**src/rtl/push_credit_dispatcher_pkg.sv**
```systemverilog
// Shared types and helpers for the push credit dispatcher.
// Holds the FSM state encoding plus small width/one-hot utilities.
package push_credit_dispatcher_pkg;

    typedef enum logic [1:0] {
        RUN   = 2'd0,
        DRAIN = 2'd1,
        DONE  = 2'd2
    } state_t;

    function automatic int cnt_width(input int depth);
        return $clog2(depth + 1);
    endfunction

    function automatic logic onehot_or_zero(input logic [31:0] v);
        return (v & (v - 32'd1)) == 32'd0;
    endfunction

endpackage

```
**src/rtl/push_credit_dispatcher_credit_counter.sv**
```systemverilog
// Saturating credit counter mirroring one downstream FIFO's free slots.
// Reset value is DEPTH; simultaneous inc and dec cancel.
module credit_counter #(
    parameter int DEPTH    = 8,
    parameter int CNTWIDTH = $clog2(DEPTH + 1)
) (
    input  logic                clk,
    input  logic                rst,
    input  logic                inc,
    input  logic                dec,
    output logic [CNTWIDTH-1:0] cnt,
    output logic                at_max,
    output logic                at_zero,
    output logic                ovf
);

    localparam logic [CNTWIDTH-1:0] MAX = CNTWIDTH'(DEPTH);

    assign at_max  = (cnt == MAX);
    assign at_zero = (cnt == '0);
    // A return while already full is a protocol error even if a dec cancels it.
    assign ovf     = inc & at_max;

    always_ff @(posedge clk) begin
        if (!rst) begin
            cnt <= MAX;
        end else if (inc & ~dec & ~at_max) begin
            cnt <= cnt + CNTWIDTH'(1);
        end else if (dec & ~inc & ~at_zero) begin
            cnt <= cnt - CNTWIDTH'(1);
        end
    end

endmodule

```
**src/rtl/push_credit_dispatcher.sv**
```systemverilog
// Credit-gated dispatcher feeding NUM_FIFOS downstream FIFOs, with flush/drain sequencing.
// state | meaning:  RUN = accepting words,  DRAIN = waiting for all credits back,  DONE = drained, flush_done high
module push_credit_dispatcher
    import push_credit_dispatcher_pkg::*;
#(
    parameter int NUM_FIFOS = 4,
    parameter int WIDTH     = 8,
    parameter int DEPTH     = 8,
    parameter int TAGWIDTH  = $clog2(NUM_FIFOS),
    parameter int CNTWIDTH  = cnt_width(DEPTH)
) (
    input  logic                 clk,
    input  logic                 rst,
    input  logic                 in_vld,
    input  logic [TAGWIDTH-1:0]  in_tag,
    input  logic [WIDTH-1:0]     in_data,
    output logic                 in_rdy,
    input  logic [NUM_FIFOS-1:0] gnt,
    output logic                 push,
    output logic [TAGWIDTH-1:0]  push_sel,
    output logic [WIDTH-1:0]     data_out,
    input  logic                 flush,
    output logic                 flush_done,
    output logic                 err
);

    state_t                state;
    logic                  accept;
    logic                  tag_has_credit;
    logic                  all_full_next;
    logic [NUM_FIFOS-1:0]  gnt_low;
    logic [NUM_FIFOS-1:0]  inc;
    logic [NUM_FIFOS-1:0]  dec;
    logic [NUM_FIFOS-1:0]  at_max;
    logic [NUM_FIFOS-1:0]  at_zero;
    logic [NUM_FIFOS-1:0]  ovf;
    logic [NUM_FIFOS-1:0]  full_next;
    logic [CNTWIDTH-1:0]   cnt [NUM_FIFOS];

    // Only the lowest grant bit is credited when gnt is malformed.
    assign gnt_low = gnt & (~gnt + NUM_FIFOS'(1));

    generate
        for (genvar i = 0; i < NUM_FIFOS; i++) begin : g_credit
            assign inc[i] = gnt_low[i];
            assign dec[i] = accept & (in_tag == TAGWIDTH'(i));

            credit_counter #(
                .DEPTH    (DEPTH),
                .CNTWIDTH (CNTWIDTH)
            ) u_credit (
                .clk     (clk),
                .rst     (rst),
                .inc     (inc[i]),
                .dec     (dec[i]),
                .cnt     (cnt[i]),
                .at_max  (at_max[i]),
                .at_zero (at_zero[i]),
                .ovf     (ovf[i])
            );

            assign full_next[i] = (at_max[i] & (inc[i] | ~dec[i]))
                                | ((cnt[i] == CNTWIDTH'(DEPTH - 1)) & inc[i] & ~dec[i]);
        end
    endgenerate

    assign all_full_next = &full_next;

    // Tags outside 0..NUM_FIFOS-1 match no counter and are never ready.
    always_comb begin
        tag_has_credit = 1'b0;
        for (int i = 0; i < NUM_FIFOS; i++) begin
            if (in_tag == TAGWIDTH'(i)) begin
                tag_has_credit = ~at_zero[i];
            end
        end
    end

    assign in_rdy = (state == RUN) & rst & tag_has_credit;
    assign accept = in_vld & in_rdy;

    always_ff @(posedge clk) begin
        if (!rst) begin
            push     <= 1'b0;
            push_sel <= '0;
            data_out <= '0;
            err      <= 1'b0;
        end else begin
            push <= accept;
            if (accept) begin
                push_sel <= in_tag;
                data_out <= in_data;
            end
            if ((|ovf) | ~onehot_or_zero(32'(gnt))) begin
                err <= 1'b1;
            end
        end
    end

    // DONE is entered on the edge where credits become full, so flush_done
    // rises the cycle right after the last returning grant.
    always_ff @(posedge clk) begin
        if (!rst) begin
            state      <= RUN;
            flush_done <= 1'b0;
        end else begin
            case (state)
                RUN: begin
                    if (flush) begin
                        state <= DRAIN;
                    end
                end
                DRAIN: begin
                    if (all_full_next & ~accept) begin
                        state      <= DONE;
                        flush_done <= 1'b1;
                    end
                end
                DONE: begin
                    if (!flush) begin
                        state      <= RUN;
                        flush_done <= 1'b0;
                    end
                end
                default: begin
                    state      <= RUN;
                    flush_done <= 1'b0;
                end
            endcase
        end
    end

    a_no_push_to_full: assert property (@(posedge clk) disable iff (!rst)
        !(|(dec & at_zero)));
    a_done_all_empty: assert property (@(posedge clk) disable iff (!rst)
        (state == DONE) |-> (&at_max));
    a_single_credit: assert property (@(posedge clk) disable iff (!rst)
        onehot_or_zero(32'(gnt_low)));

endmodule
```
**config.mk**
```make
export PLATFORM = ihp-sg13g2
export DESIGN_NAME = push_credit_dispatcher
export DESIGN_NICKNAME = d
export VERILOG_FILES = /design/src/rtl/push_credit_dispatcher_pkg.sv /design/src/rtl/push_credit_dispatcher_credit_counter.sv /design/src/rtl/push_credit_dispatcher.sv
export SDC_FILE = /design/constraint.sdc
export NUM_CORES = 1
export LEC_CHECK = 0
export CAP_MARGIN = 20
export CORE_ASPECT_RATIO = 0.75
export CORE_MARGIN = 20
export CORE_UTILIZATION = 68
export DETAILED_ROUTE_END_ITERATION = 7
export DONT_BUFFER_PORTS = 1
export HOLD_SLACK_MARGIN = 0.12
export PLACE_DENSITY = 0.84
export REMOVE_ABC_BUFFERS = 1
export SLEW_MARGIN = 20
export SYNTH_ARGS = -nofsm -noshare
export SYNTH_HDL_FRONTEND = slang
export SYNTH_SLANG_ARGS = --single-unit
```
**constraint.sdc**
```tcl
create_clock -name clk -period 4.5 [get_ports clk]
set_clock_uncertainty 0.2 [all_clocks]
set_input_delay 0.225 -clock clk [delete_from_list [all_inputs] [get_ports clk]]
set_output_delay 0.225 -clock clk [all_outputs]
set_load 0.005 [all_outputs]
```
==> flow_summary.toml, run 1 <==
[synthesis]
synth_top_area_share_pct = 40.6
synth-seq-area-share_pct = 40.6
ys_seq_elements = 31
synth_area_leader_cell = "dfrbpq_1"
yosysWarnings = 1
synth.distinct_cells = 32
avgSynthCellArea_sq_um = 14.8
synth.area.top_cells = "dfrbpq_1 41%, nand2_1 6.4%, mux2_1 5.8%"
synth_commonest_cells = "33 x nand2_1, 31 x dfrbpq_1, 23 x nor2_1, 23 x o21ai_1, 19 x a21oi_1"
yosysMostFrequentCell = "nand2_1"
synth_area_sq_mm = 0.00374
ys.flop_type = "dfrbpq_1"
synthCells = 253

[clock_network]
clk_latency_ns = 0.22
cts_tree = "built"
ctsRootBufferMaster = "buf_4"
ctsLongestPathBuffers = 2
cts_num_sinks = 31
hold_buffers = 19
cts_setup_buffers = 0
cts.htree.levels = 3
numCtsBuffers = 9
ctsResizeCount = 0
clk_pin_slew_ns = 0.04

[worst_setup_path]
cp.buffers_inverters = 6
startpoint_type = "input port"
endpoint_kind = "flip-flop"
slowest_stage = "dlygate4sd3_1"
cp.arrival_ns = 2.75
worstPathMaxFanout = 8
crit_type = "input port to flip-flop"
path_delay_family = "buffers and inverters"
cp_cell_sequence = "dlygate4sd3_1 > buf_1 > nand2b_2 > or3_1 > buf_1 > buf_1 > nor4_2 > nor3_1 > dlygate4sd3_1 > a21oi_1 > dlygate4sd3_1 > nand2_1"
cp_data_required_time_ns = 4.39
cpPeakStageDelay_ns = 0.40

[outcome]
status = "complete, no violations"

[routing]
routed_wl_um = 8230
via_count = 2059
dr.pass1.iters = 4
initialDrtViolationCount = 181
viasPerCell = 6.58
wl_per_cell_um = 26.3
ant_nets = 0
drc = 0

[sta]
fin_crit_ns = 2.86
final_max_slew_viol_count = 0
fmax_mhz = 350
setup_viol = 0
fin_setup_tns_ns = 0
slew_headroom_pct = 87.3
drv_fanout = 0
hold_ws_ns = 0.125
worst-slew-pin-transition_ns = 0.318
rsz0062_at_grt = "no"
finalHoldViolCount = 0
period_share_pct = 63.6

[global_routing]
antenna_found_initial = 0
grt_start_max_net_pins = 10
grt_pass1_wl_um = 12100
grt_pass1_vias = 1966
gr-total-overflow = 0
grt_util_all_layers_pct = 8.28

[floorplan]
die_area_sq_mm = 0.0131
n_tap_cell = 0
start_util_pct = 72.5
die_w_um = 126
placementRows = 16
ioPinCount = 32
die_h_um = 104
core_area_sq_mm = 0.00517

[layout]
fin_nets = 332
diodes = 0
nFillCells = 194
drive_above_1_share_pct = 4.15
area_growth_pct = 16.1

[placed_design]
gp_congestion = 0.512
port_buffers = 0
hpwlAfterDp_um = 5000

[hold_path]
hold_class = "input port to flip-flop"

[run]
cap_violations = 0

[power]
ir_drop_mv = 1.80
power.leakage_nw = 78.2
p_per_area_mw_per_mm2 = 153
-- where the power goes --
group	total [mW]	internal, mW	switching (mW)
clock	0.143	0.0737	0.0693
combinational	0.106	0.0458	0.0597
sequential	0.417	0.399	0.0180
-- area by class of cell --
| type | count | area [sq um] | area share (%) |
|---|---|---|---|
| multi-input combinational | 194 | 1980 | 45.5 |
| sequential | 31 | 1520 | 34.9 |
| timing repair buffer | 35 | 426 | 9.80 |
| tie | 31 | 225 | 5.17 |
| clock buffer | 9 | 131 | 3.00 |
| inverter | 12 | 65.3 | 1.50 |
| clock inverter | 1 | 5.44 | 0.125 |
-- final timing paths --
kind         startpoint                     endpoint  slack [ns]  depth (start not counted)
min reg2reg  flush_done                   flush_done        0.13                          2
max                 rst  g_credit[0].u_credit.cnt[3]        1.64                         12
max reg2reg    state[1]  g_credit[0].u_credit.cnt[3]        2.04                         10
min              gnt[0]  g_credit[0].u_credit.cnt[2]        0.12                          4
-- placed cells by master, fill, tap and decap left out, types with 7 or more instances in the layout --
| cell type | Yosys | routed |
|---|---|---|
| nand4_1 | 7 | 7 |
| dlygate4sd3_1 | 0 | 19 |
| nor3_1 | 16 | 16 |
| dfrbpq_1 | 31 | 31 |
| o21ai_1 | 23 | 23 |
| buf_4 | 2 | 9 |
| a21oi_1 | 19 | 19 |
| buf_1 | 8 | 16 |
| nor2_1 | 23 | 23 |
| mux2_1 | 12 | 12 |
| xnor2_1 | 10 | 10 |
| nand3_1 | 8 | 8 |
| tiehi | 1 | 31 |
| nand2_1 | 33 | 33 |
| nor4_1 | 7 | 7 |
| inv_1 | 12 | 13 |
-- per-layer routing --
layer	vias to the layer above	wire length [um]	part of all wire [%]	GRT usage [%]
Metal1	984	-	-	-
Metal2	952	4190	51	22.5
Metal3	116	3260	40	11.9
Metal4	7	740	9.0	0.182
Metal5	-	36	0.44	0
-- logic make-up after synthesis --
group,count (synthesis),share of synthesized area [%]
and+or+nand+nor,122,29.4
DFF,31,40.6
buffers and inverters,27,6.44
xor gates and xnor gates,14,5.43
AOI/OAI and AO/OA,45,11.2
other,1,0.194
muxes,13,6.83
-- state kept, by name, summed over array words and instances, names as in the netlist --
register,flops
data_out,8
err,1
state,2
push,1
g_credit.u_credit.cnt,16
flush_done,1
push_sel,2
-- through the flow --
stage | setup slack (ns) | area, sq um | total power [mW] | util [%] | instances
floorplan | 2.86 | 3790 | 0.483 | - | 268
global placement | 2.76 | 3890 | 0.504 | 75.2 | 282
detailed placement | 2.74 | 3890 | 0.507 | 75.2 | 282
CTS | 1.85 | 4330 | 0.656 | 83.9 | 311
global route | 1.56 | 4350 | 0.691 | 84.2 | 313
finish | 1.64 | 4350 | 0.666 | 84.2 | 313
-- worst reg2reg max path, delay by kind of cell, from the launching register on --
family,cells,stage delay (ns)
buffers and inverters,4,1.12
AO/OA/AOI/OAI,1,0.07
AND/OR/NAND/NOR,5,0.75
flip-flops,1,0.19
Note: power is estimated with default switching activity, not from simulation.
==> run 2: changes to the inputs <==
Settings changed: CORE_UTILIZATION 68 to 63, PLACE_DENSITY 0.84 to 0.78.
Clock period 4.5 ns to 2.8 ns, I/O delays scaled along.
==> flow_summary.toml, run 2 (synthesis results as in run 1) <==
[routing]
initialDrtViolationCount = 135
dr.pass1.iters = 5
routed_wl_um = 7490
wl_per_cell_um = 23.8
via_count = 1924
viasPerCell = 6.11
drc = 0
ant_nets = 0

[layout]
finalInstanceArea_sq_mm = 0.00439
area_growth_pct = 17.2
regMostFlops = "g_credit.u_credit.cnt"
top_regs = "g_credit.u_credit.cnt x16, data_out x8"
nFillCells = 231
mostFrequentLayoutCell = "nand2_1"
layout_common_cells = "33 x nand2_1, 31 x dfrbpq_1, 31 x tiehi"
diodes = 0
largest_register_ffs = 16
fin_nets = 334
drive_above_1_share_pct = 4.13

[hold_path]
hold_path_depth = 2
hold_class = "flip-flop to flip-flop"

[sta]
fmax_mhz = 448
finalHoldViolCount = 0
drv_fanout = 0
slew_headroom_pct = 87.2
worst-slew-pin-transition_ns = 0.321
final_max_slew_viol_count = 0
setup_viol = 0
fin_setup_tns_ns = 0
rsz0062_at_grt = "no"
period_share_pct = 79.7
fin_crit_ns = 2.23

[power]
power.internal_uw = 835
combinationalPowerShare_pct = 15.9
pwr-share-clk_pct = 21.1
p_seq_share_pct = 63.0
power.leakage_nw = 85.2
p_per_area_mw_per_mm2 = 242
p_sw_uw = 226
ir_drop_mv = 2.91
switching_share_pct = 21.3

[worst_setup_path]
slowest_stage = "dlygate4sd3_1"
worstPathMaxFanout = 8
cp_num_cells = 8
cp_cell_sequence = "nor4_1 > mux4_1 > buf_1 > nor4_2 > mux2_1 > a21oi_1 > nand2_1 > dlygate4sd3_1"
cp.buffers_inverters = 2
cp_data_required_time_ns = 2.70
cpPeakStageDelay_ns = 0.40
path_delay_family = "buffers and inverters"
crit_type = "flip-flop to flip-flop"
reg2reg_depth = 8
cp.arrival_ns = 2.14
startpoint_type = "flip-flop"
endpoint_kind = "flip-flop"

[floorplan]
start_util_pct = 69.7
die_w_um = 129
core_area_sq_mm = 0.00537
n_tap_cell = 0
placementRows = 16
ioPinCount = 32
die_h_um = 107
die_area_sq_mm = 0.0138

[placed_design]
port_buffers = 0
dpl_cell_area_sq_mm = 0.00389
gp_congestion = 0.488
hpwlAfterDp_um = 5080

[global_routing]
grt_pass1_wl_um = 11900
gr-total-overflow = 0
antenna_found_initial = 0
grt_start_max_net_pins = 10
grt_pass1_vias = 1908
grt_util_all_layers_pct = 7.94

[clock_network]
clk_pin_slew_ns = 0.04
cts_setup_buffers = 0
numCtsBuffers = 9
cts_tree = "built"
ctsRootBufferMaster = "buf_4"
cts_num_sinks = 31
clk_latency_ns = 0.22
cts.htree.levels = 3
ctsLongestPathBuffers = 2

[run]
cap_violations = 0

[outcome]
status = "complete, no violations"
## run 2: cell count changes in the layout (fill, tap and decap cells not counted), sizes merged
cell	previous run	this run
dlygate4sd3	19	22
buf	25	24
## run 2: metrics by stage
stage / power [mW] / setup WS, ns / hold slack [ns] / utilization [%] / std cells
after global routing: 1.11 / 0.427 / 0.138 / 81.8 / 315
after floorplan: 0.777 / 1.16 / 0.00427 / - / 268
after detailed placement: 0.815 / 0.984 / 0.0227 / 72.4 / 282
after global placement: 0.812 / 1.03 / 0.0147 / 72.4 / 282
final: 1.06 / 0.568 / 0.127 / 81.8 / 315
after CTS: 1.06 / 0.610 / 0.128 / 81.6 / 314
## run 2: cell type report
type                            instances  area (sq um)  share of cell area [%]
Multi-Input combinational cell        194          1980                    45.0
Sequential cell                        31          1520                    34.6
Timing Repair Buffer                   37           468                    10.7
Tie cell                               31           225                    5.12
Clock buffer                            9           131                    2.98
Inverter                               12          65.3                    1.49
Clock inverter                          1          5.44                   0.124
## run 2: worst paths after layout
check                                                 start                          end  slack [ns]
worst max-delay path            g_credit[2].u_credit.cnt[1]  g_credit[0].u_credit.cnt[3]        0.57
worst min-delay path                            data_out[7]                  data_out[7]        0.13
worst max register to register  g_credit[2].u_credit.cnt[1]  g_credit[0].u_credit.cnt[3]        0.57
worst min register to register                  data_out[7]                  data_out[7]        0.13
## run 2: worst reg2reg max path, delay by kind of cell, from the launching register on
kind,cells,stage delay [ns]
multiplexers,2,0.50
AND/OR/NAND/NOR,3,0.49
flip-flops,1,0.26
buffers and inverters,2,0.58
AO/OA/AOI/OAI,1,0.09
## run 2: repair_timing
action | in CTS | in global routing
hold endpoints to repair | 27 | 0
resized for setup | 0 | 0
hold buffers | 22 | 0
## run 2: power by group through the flow
stage	sequential, mW	clock (mW)	combinational, mW
final	0.669	0.224	0.169
after global routing	0.673	0.248	0.187
after CTS	0.669	0.229	0.161
after detailed placement	0.676	0	0.139
after global placement	0.675	0	0.137
after floorplan	0.670	0	0.107
## run 2: layer usage
metal / global-route usage, % / vias to the layer above / wire, um
Metal1: - / 994 / -
Metal2: 20.1 / 861 / 3900
Metal3: 12.3 / 65 / 3200
Metal4: 0.383 / 4 / 368
Metal5: 0 / - / 20
==> run 3: changes to the inputs <==
Clock period 2.8 ns to 2.1 ns, I/O delays scaled along.
==> flow_summary.toml, run 3 (synthesis results as in run 1) <==
[floorplan]
die_area_sq_mm = 0.0138
ioPinCount = 32
start_util_pct = 69.7
die_w_um = 129
core_area_sq_mm = 0.00537
n_tap_cell = 0
placementRows = 16
die_h_um = 107

[sta]
fmax_mhz = 489
drv_fanout = 0
period_share_pct = 97.4
setup_viol = 0
worst-slew-pin-transition_ns = 0.252
final_max_slew_viol_count = 0
hold_ws_ns = 0.124
fin_crit_ns = 2.05
finalHoldViolCount = 0
slew_headroom_pct = 90.0

[power]
combinationalPowerShare_pct = 16.4
power.leakage_nw = 83.2
switching_share_pct = 21.4
p_per_area_mw_per_mm2 = 320
p_seq_share_pct = 62.7
pwr-share-clk_pct = 20.8
ir_drop_mv = 3.07
power.internal_mw = 1.12
p_sw_uw = 304

[worst_setup_path]
cp_common_cell = "dlygate4sd3_1"
worstPathMaxFanout = 6
cp.arrival_ns = 1.95
cp_data_required_time_ns = 2.00
cp_cell_sequence = "dlygate4sd3_1 > buf_1 > nor2_2 > nand3_1 > dlygate4sd3_1 > nor3_1 > a21oi_1 > nand3_1 > dlygate4sd3_1"
slowest_stage = "dlygate4sd3_1"
crit_type = "input port to flip-flop"
cpPeakStageDelay_ns = 0.45
endpoint_kind = "flip-flop"
startpoint_type = "input port"

[placed_design]
port_buffers = 0
hpwlAfterDp_um = 5200
gp_congestion = 0.494

[routing]
drc = 0
routed_wl_um = 7620
ant_nets = 0
dr.pass1.iters = 4
wl_per_cell_um = 23.7
via_count = 1953
viasPerCell = 6.07
initialDrtViolationCount = 148

[clock_network]
ctsRootBufferMaster = "buf_4"
clk_latency_ns = 0.22
ctsLongestPathBuffers = 2
clk_pin_slew_ns = 0.04
cts_tree = "built"
numCtsBuffers = 9
cts_num_sinks = 31
cts.htree.levels = 3

[outcome]
status = "complete, no violations"

[layout]
diodes = 0
drive_above_1_share_pct = 4.66
mostFrequentLayoutCell = "nand2_1"
area_growth_pct = 19.0
regMostFlops = "g_credit.u_credit.cnt"
largest_register_ffs = 16
top_regs = "g_credit.u_credit.cnt x16, data_out x8"
fin_nets = 341
fin_util_pct = 83.0
layout_common_cells = "33 x nand2_1, 31 x dfrbpq_1, 31 x tiehi"

[global_routing]
grt_util_all_layers_pct = 7.84
gr-total-overflow = 0
antenna_found_initial = 0
grt_pass1_wl_um = 11700
grt_start_max_net_pins = 14
grt_pass1_vias = 1913

[run]
cap_violations = 0

[hold_path]
hold_class = "flip-flop to flip-flop"
-- run 3: timing repair --
| item | 4_1_cts | 5_1_grt |
|---|---|---|
| hold buffers | 22 | 1 |
| gates resized for setup | 0 | 2 |
| setup buffers | 0 | 4 |
| setup endpoints to repair | 0 | 2 |
| endpoints found under the hold margin | 31 | 1 |
-- run 3: path summary, 6_finish.rpt --
kind / from / end / slack [ns] / cells past startpoint
max reg2reg: g_credit[2].u_credit.cnt[3] / g_credit[3].u_credit.cnt[3] / 0.14 / 8
min: data_out[3] / data_out[3] / 0.12 / 2
max: gnt[0] / g_credit[3].u_credit.cnt[3] / 0.05 / 9
min reg2reg: data_out[3] / data_out[3] / 0.12 / 2
-- run 3: layer usage --
layer	vias up	wire length, um	global-route usage, %
Metal2	894	4180	20.1
Metal1	1004	-	-
Metal4	0	268	0.244
Metal3	55	3180	12.0
Metal5	-	0	0
-- run 3: final cells by class --
class                   count  area (sq um)
multi-input cells         194          1980
flip-flops and latches     31          1520
fillers                   219           914
repair buffers             44           530
tie cells                  31           225
clock buffers               9           131
inverters                  12          65.3
clock inverters             1          5.44
-- run 3: per-stage QoR --
step	total power [mW]	setup TNS, ns	worst slack [ns]	instance area (sq um)	cells
after CTS	1.41	0	0.0350	4380	314
after global routing	1.49	-0.00676	-0.00676	4460	322
after floorplan	1.04	0	0.462	3790	268
final	1.42	0	0.0539	4460	322
after detailed placement	1.09	0	0.380	3890	282
after global placement	1.08	0	0.409	3890	282
-- run 3: critical path, delay by kind of cell --
family                 cells  cell delay, ns
AND/OR/NAND/NOR            4            0.47
buffers and inverters      4            1.32
AO/OA/AOI/OAI              1            0.06
-- run 3: power by group through the flow --
stage | Combinational [mW] | Sequential, mW | Clock (mW)
finish | 0.234 | 0.893 | 0.297
global route | 0.256 | 0.899 | 0.331
CTS | 0.220 | 0.892 | 0.301
detailed placement | 0.186 | 0.901 | 0
global placement | 0.182 | 0.900 | 0
floorplan | 0.143 | 0.893 | 0
